[config.mk]
export PLATFORM = ihp-sg13g2
export DESIGN_NAME = ifft_flat
export DESIGN_NICKNAME = d
export VERILOG_FILES = /design/src/rtl/ifft_if.sv /design/src/rtl/ifft.sv /design/src/flat_wrapper.sv
export SDC_FILE = /design/constraint.sdc
export NUM_CORES = 2
export LEC_CHECK = 0
export ABC_CLOCK_PERIOD_IN_PS = 8500
export BUFFER_PORTS_ARGS = -buffer_cell sg13g2_buf_2
export CAP_MARGIN = 20
export CORE_UTILIZATION = 55
export DETAILED_ROUTE_END_ITERATION = 6
export PLACE_DENSITY = 0.78
export SYNTH_ARGS = -nofsm -noshare
export SYNTH_HDL_FRONTEND = slang
export SYNTH_SLANG_ARGS = --single-unit
[constraint.sdc]
create_clock -name iclk -period 8.5 [get_ports iclk]
set_clock_uncertainty 0.15 [all_clocks]
set_input_delay 1.7 -clock iclk [delete_from_list [all_inputs] [get_ports iclk]]
set_output_delay 1.7 -clock iclk [all_outputs]
set_load 0.02 [all_outputs]
[src/rtl/ifft_if.sv]
`default_nettype none
// +----------------------------------------------------------------------------+
// | ifft_if : sample-in / sample-out bus of the ifft core                      |
// | Revision: 1.0                                                              |
// +----------------------------------------------------------------------------+
interface ifft_if #(
  parameter int TOTAL_STAGE = 4,
  parameter int REAL_WIDTH  = 16,
  parameter int IMGN_WIDTH  = 16
);
  logic        [TOTAL_STAGE-1:0] iaddr;
  logic signed [REAL_WIDTH-1:0]  iReal;
  logic signed [IMGN_WIDTH-1:0]  iImag;
  logic                          ien;
  logic signed [REAL_WIDTH-1:0]  oReal;
  logic signed [IMGN_WIDTH-1:0]  oImag;
  logic        [TOTAL_STAGE-1:0] oaddr;
  logic                          oen;

  modport master (
    output iaddr, iReal, iImag, ien,
    input  oReal, oImag, oaddr, oen
  );

  modport slave (
    input  iaddr, iReal, iImag, ien,
    output oReal, oImag, oaddr, oen
  );
endinterface
`default_nettype wire

[src/rtl/ifft.sv]
`default_nettype none
// +----------------------------------------------------------------------------+
// | ifft : radix-2 DIT in-place inverse FFT, one time-shared butterfly, 1/N    |
// | Revision: 1.0                                                              |
// +----------------------------------------------------------------------------+
module ifft #(
  parameter int TOTAL_STAGE = 4,
  parameter int REAL_WIDTH  = 16,
  parameter int IMGN_WIDTH  = 16
) (
  input wire     iclk,
  input wire     rst_n,
  ifft_if.slave  bus
);
  localparam int  N      = 1 << TOTAL_STAGE;
  localparam int  HALF   = N / 2;
  localparam int  STW    = $clog2(TOTAL_STAGE);
  localparam int  MW     = (REAL_WIDTH > IMGN_WIDTH) ? REAL_WIDTH : IMGN_WIDTH;
  localparam int  PW     = MW + 18;
  localparam int  FRAC   = 14;
  localparam real TWO_PI = 6.283185307179586;

  typedef enum logic [1:0] {
    LOAD = 2'd0,
    CALC = 2'd1,
    OUT  = 2'd2
  } state_t;

  state_t                      state;
  logic [STW-1:0]              stage;
  logic [TOTAL_STAGE-1:0]      bfly;

  logic signed [REAL_WIDTH-1:0] mem_re [N];
  logic signed [IMGN_WIDTH-1:0] mem_im [N];
  logic signed [15:0]           tw_re  [HALF];
  logic signed [15:0]           tw_im  [HALF];

  logic [TOTAL_STAGE-1:0] h, j, top, bot, wr_addr, out_idx;
  logic [TOTAL_STAGE-2:0] tw_idx;

  logic signed [REAL_WIDTH-1:0] a_re, b_re, new_top_re, new_bot_re;
  logic signed [IMGN_WIDTH-1:0] a_im, b_im, new_top_im, new_bot_im;
  logic signed [15:0]           w_re, w_im;
  logic signed [PW-1:0]         prod_rr, prod_ii, prod_ri, prod_ir, t_re, t_im;

  function automatic logic [TOTAL_STAGE-1:0] bitrev(input logic [TOTAL_STAGE-1:0] a);
    logic [TOTAL_STAGE-1:0] r;
    for (int i = 0; i < TOTAL_STAGE; i++) r[i] = a[TOTAL_STAGE-1-i];
    return r;
  endfunction

  // Q2.14 rounded to nearest; evaluated only on constant arguments
  function automatic logic signed [15:0] q14(input real x);
    real v;
    v = x * 16384.0;
    if (v >= 0.0) return 16'($rtoi(v + 0.5));
    return 16'(-$rtoi(0.5 - v));
  endfunction

  function automatic logic signed [PW-1:0] clip(input logic signed [PW-1:0] v, input int w);
    logic signed [PW-1:0] hi, lo;
    hi = (PW'(1) <<< (w - 1)) - PW'(1);
    lo = -hi - PW'(1);
    if (v > hi) return hi;
    if (v < lo) return lo;
    return v;
  endfunction

  for (genvar k = 0; k < HALF; k++) begin : g_rom
    assign tw_re[k] = q14($cos(TWO_PI * k / N));
    assign tw_im[k] = q14($sin(TWO_PI * k / N));
  end

  // Butterfly addressing: h = 2^stage, top = (b/h)*2h + b%h, twiddle k = j*N/(2h)
  always_comb begin
    h       = TOTAL_STAGE'(1) << stage;
    j       = bfly & (h - 1'b1);
    top     = (((bfly >> stage) << stage) << 1) | j;
    bot     = top | h;
    tw_idx  = (TOTAL_STAGE-1)'(j << (STW'(TOTAL_STAGE - 1) - stage));
    wr_addr = bitrev(bus.iaddr);
    out_idx = bus.oen ? bus.oaddr + 1'b1 : '0;
  end

  always_comb begin
    a_re    = mem_re[top];
    a_im    = mem_im[top];
    b_re    = mem_re[bot];
    b_im    = mem_im[bot];
    w_re    = tw_re[tw_idx];
    w_im    = tw_im[tw_idx];
    prod_rr = PW'(b_re) * PW'(w_re);
    prod_ii = PW'(b_im) * PW'(w_im);
    prod_ri = PW'(b_re) * PW'(w_im);
    prod_ir = PW'(b_im) * PW'(w_re);
    t_re    = (prod_rr - prod_ii) >>> FRAC;
    t_im    = (prod_ri + prod_ir) >>> FRAC;
    // Halving every stage gives the overall 1/N scale
    new_top_re = REAL_WIDTH'(clip((PW'(a_re) + t_re) >>> 1, REAL_WIDTH));
    new_bot_re = REAL_WIDTH'(clip((PW'(a_re) - t_re) >>> 1, REAL_WIDTH));
    new_top_im = IMGN_WIDTH'(clip((PW'(a_im) + t_im) >>> 1, IMGN_WIDTH));
    new_bot_im = IMGN_WIDTH'(clip((PW'(a_im) - t_im) >>> 1, IMGN_WIDTH));
  end

  // Sample memory carries no reset; its contents are irrelevant until loaded
  always_ff @(posedge iclk) begin
    if (state == LOAD && bus.ien) begin
      mem_re[wr_addr] <= bus.iReal;
      mem_im[wr_addr] <= bus.iImag;
    end else if (state == CALC) begin
      mem_re[top] <= new_top_re;
      mem_im[top] <= new_top_im;
      mem_re[bot] <= new_bot_re;
      mem_im[bot] <= new_bot_im;
    end
  end

  always_ff @(posedge iclk or negedge rst_n) begin
    if (!rst_n) begin
      state     <= LOAD;
      stage     <= '0;
      bfly      <= '0;
      bus.oReal <= '0;
      bus.oImag <= '0;
      bus.oaddr <= '0;
      bus.oen   <= 1'b0;
    end else begin
      case (state)
        LOAD: begin
          if (bus.ien && (&bus.iaddr)) begin
            state <= CALC;
            stage <= '0;
            bfly  <= '0;
          end
        end
        CALC: begin
          if (bfly == TOTAL_STAGE'(HALF - 1)) begin
            bfly <= '0;
            if (stage == STW'(TOTAL_STAGE - 1)) state <= OUT;
            else                                stage <= stage + 1'b1;
          end else begin
            bfly <= bfly + 1'b1;
          end
        end
        OUT: begin
          if (bus.oen && (&bus.oaddr)) begin
            bus.oen <= 1'b0;
            state   <= LOAD;
          end else begin
            bus.oReal <= mem_re[out_idx];
            bus.oImag <= mem_im[out_idx];
            bus.oaddr <= out_idx;
            bus.oen   <= 1'b1;
          end
        end
        default: state <= LOAD;
      endcase
    end
  end
endmodule
`default_nettype wire

[src/flat_wrapper.sv]
// flat-port wrapper written by rule: the top's interface ports become plain ports
module ifft_flat 
#(
  parameter int TOTAL_STAGE = 4,
  parameter int REAL_WIDTH  = 16,
  parameter int IMGN_WIDTH  = 16
)
  (iclk, rst_n, bus_iaddr, bus_iReal, bus_iImag, bus_ien, bus_oReal, bus_oImag, bus_oaddr, bus_oen);
  ifft_if #(.TOTAL_STAGE(TOTAL_STAGE), .REAL_WIDTH(REAL_WIDTH), .IMGN_WIDTH(IMGN_WIDTH)) bus_i ();
  input wire iclk;
  input wire rst_n;
  input wire logic [$bits(bus_i.iaddr)-1:0] bus_iaddr;
  input wire logic [$bits(bus_i.iReal)-1:0] bus_iReal;
  input wire logic [$bits(bus_i.iImag)-1:0] bus_iImag;
  input wire logic [$bits(bus_i.ien)-1:0] bus_ien;
  output wire logic [$bits(bus_i.oReal)-1:0] bus_oReal;
  output wire logic [$bits(bus_i.oImag)-1:0] bus_oImag;
  output wire logic [$bits(bus_i.oaddr)-1:0] bus_oaddr;
  output wire logic [$bits(bus_i.oen)-1:0] bus_oen;
  assign bus_i.iaddr = bus_iaddr;
  assign bus_i.iReal = bus_iReal;
  assign bus_i.iImag = bus_iImag;
  assign bus_i.ien = bus_ien;
  assign bus_oReal = bus_i.oReal;
  assign bus_oImag = bus_i.oImag;
  assign bus_oaddr = bus_i.oaddr;
  assign bus_oen = bus_i.oen;
  ifft #(.TOTAL_STAGE(TOTAL_STAGE), .REAL_WIDTH(REAL_WIDTH), .IMGN_WIDTH(IMGN_WIDTH)) u_core (.iclk(iclk), .rst_n(rst_n), .bus(bus_i));
endmodule
==> impl_metrics.ini <==
[timing]
grt_setup_unrepaired = yes
tightest_slew_ps = 1426
period_minus_slack_ps = 8399
setup-violations-final = 0
fin_tns_setup_ps = 0
fmax_ghz = 0.1191
max_slew_margin = 0.4313
finalMaxSlewViolations = 0
finalCritPeriodShare = 0.9881
timing.final.hold_violations = 0
drv_fanout = 1

[worst_setup_path]
critPathKind = flop to flop
slowest_delay_ps = 280
cp-start-kind = flop
crit_arrival_ps = 8470
critPathCaptureType = flop
worstPathRequired_ps = 8580
cp_slowest_cell = dfrbpq_2
cpMostUsedCell = o21ai_1
cp_max_fo = 8

[route]
drt_wl_total_microns = 589600
wl_per_cell_microns = 39.31
dr_wl_metal3_microns = 242600
vias = 113700
dr.first_iter.drc_count = 15760
antenna_left = 0
wl_metal2_microns = 208700
dr.pass1.iters = 6
drc_errors = 0
viasPerCell = 7.583
route.metal4.wl_microns = 114900

[logic_synthesis]
ys_ff_latch = 557
syn_avg_cell_area_sq_um = 12.52
ys_types = 47
syn_inst = 14120
seq_area_frac_synth = 0.1544
synth_top_flop_cell = dfrbpq_1
netlist_area_sq_um = 176800
ys_warn_count = 1

[finish]
utilization = 0.5687
final_cell_mix = 1,820 x buf_1, 1,773 x o21ai_1, 1,457 x nand2_1
drive_above_1_share = 0.08254
final_common_cell = buf_1
final_cells = 15000
nFillCells = 17960
antenna_cells = 0
area_growth_syn_to_layout_pct = 2.629
nNetsFinal = 15030

[clock_network]
path_clk_slew_ps = 30
root_buffer = buf_16
clockBufferDepth = 3
clk_latency_ps = 360
holdBufCountCts = 0
h-tree-depth = 4
tritoncts = built
numCtsBuffers = 87
clock_sinks = 557

[floorplanning]
rows = 149
start_util = 0.5541
fp.coreArea_sq_um = 319000
die_y_microns = 601.9
die_w_microns = 601.9
die_area_sq_um = 362300
taps = 0
ios = 76

[grt]
grt_pass1_vias = 98170
antenna_found_initial = 0
grt_max_degree = 17
grtUsageTotal = 0.1963
grt_first_pass_wirelength_microns = 805600
grt-ovfl-total = 0

[run_status]
violations = max-fanout violations
status = complete, but fails checks

[placed_design]
io_buffers = 75
place_inst = 14410
place_hpwl_microns = 471400
gp_congestion = 0.6992

[worst_hold_path]
min_path_type = flop to flop

[job]
maxCapViolations = 0
-- Yosys cell counts, types with 2 or more instances --
master / n / area [sq um]
nand2b_1: 226 / 2050
and4_1: 27 / 391.9
nor4_1: 58 / 631.4
nand3_1: 348 / 3157
and2_1: 205 / 1860
inv_1: 305 / 1660
o21ai_1: 1773 / 16080
a21o_1: 417 / 5296
buf_4: 588 / 8535
mux4_1: 262 / 9983
or4_1: 21 / 304.8
nand4_1: 84 / 914.5
xnor2_1: 1387 / 20130
nor2_2: 31 / 337.5
inv_2: 13 / 94.35
or2_2: 3 / 32.66
dlygate4sd2_1: 34 / 493.5
a22oi_1: 673 / 7301
nand3b_1: 70 / 889.1
nor3_2: 6 / 97.98
a221oi_1: 298 / 4326
a21oi_2: 28 / 406.4
buf_1: 1075 / 7802
nor2b_1: 172 / 1560
nor4_2: 8 / 174.2
xor2_1: 391 / 5675
and3_1: 67 / 851.0
buf_8: 294 / 6935
nor3_1: 199 / 1805
or3_1: 54 / 685.8
dfrbpq_1: 557 / 27290
nor2_1: 1218 / 8840
or2_1: 227 / 2059
buf_2: 350 / 3175
nand2_1: 1483 / 10760
a21oi_1: 907 / 8228
mux2_1: 194 / 3520
nand2_2: 15 / 163.3
inv_4: 2 / 21.77
buf_16: 47 / 2132
-- per-layer routing --
metal   share of wire  vias to the layer above  track usage
Metal4           0.19                     1668      0.06333
Metal2           0.35                    50750       0.4101
Metal1              -                    49570            -
Metal3           0.41                    11740       0.3056
Metal5          0.040                        -      0.01863
-- worst max-delay path, delay by kind of cell (launching register included) --
kind	cells	cell delay (ps)
flops	1	280
simple gates	11	1670
mux	1	120
buf+inv	17	2020
compound gates	23	3010
xor+xnor	6	1010
-- cell type report --
cell class              instances  area [sq um]  share of cell area
repair buffers               2654         24790              0.1367
inverters                     320          1780            0.009811
multi-input cells           10860        119400              0.6582
flip-flops and latches        557         27300              0.1505
tie cells                     512          3716             0.02048
clock buffers                  98          4424             0.02438
-- per-stage QoR --
| step | hold WS [ps] | area, sq um | setup WS, ps |
|---|---|---|---|
| 6_report | 139.2 | 181400 | 100.8 |
| 5_1_grt | 143.7 | 181400 | -323.3 |
| 3_5_place_dp | 126.2 | 170400 | -450.5 |
| 2_1_floorplan | 113.6 | 180500 | 1368 |
| 4_1_cts | 133.8 | 175500 | -6.666 |
| 3_3_place_gp | 122.6 | 170400 | -292.6 |
-- kinds of logic after synthesis --
kind of cell / after synthesis / share of synthesized area
other: 1 / 0.00004106
muxes: 456 / 0.07639
xor gates and xnor gates: 1778 / 0.1460
AOI/OAI and AO/OA: 4097 / 0.2357
and+or+nand+nor: 4526 / 0.2129
buffers and inverters: 2709 / 0.1746
DFF: 557 / 0.1544
-- timing repair --
item	in CTS	in global routing
gates resized for setup	50	486
setup buffers	55	443
pin swaps	32	415
endpoints found under the setup margin	504	512
-- state kept, by name (all words and copies together), names as in the netlist --
register and cells:
u_core.stage 2, u_core.bus.oImag 16, u_core.bfly 4, u_core.bus.oReal 16
u_core.bus.oaddr 4, u_core.state 2, u_core.mem_re 256, u_core.bus.oen 1
u_core.mem_im 256
-- worst paths after layout --
path,startpoint,endpoint,slack (ps),cells past startpoint
worst max-delay path,u_core.bfly[0],u_core.mem_im[6][5],100,58
max in group asynchronous,rst_n,u_core.bus.oImag[9],6090,3
min in group asynchronous,rst_n,u_core.bfly[3],1480,1
worst min-delay path,u_core.bus.oReal[7],u_core.bus.oReal[7],140,2
worst max register to register,u_core.bfly[0],u_core.mem_im[6][5],100,58
worst min register to register,u_core.bus.oReal[7],u_core.bus.oReal[7],140,2
Power is not shown: default switching activity piles up to over one toggle a cycle in this logic, so the estimate is an artifact.
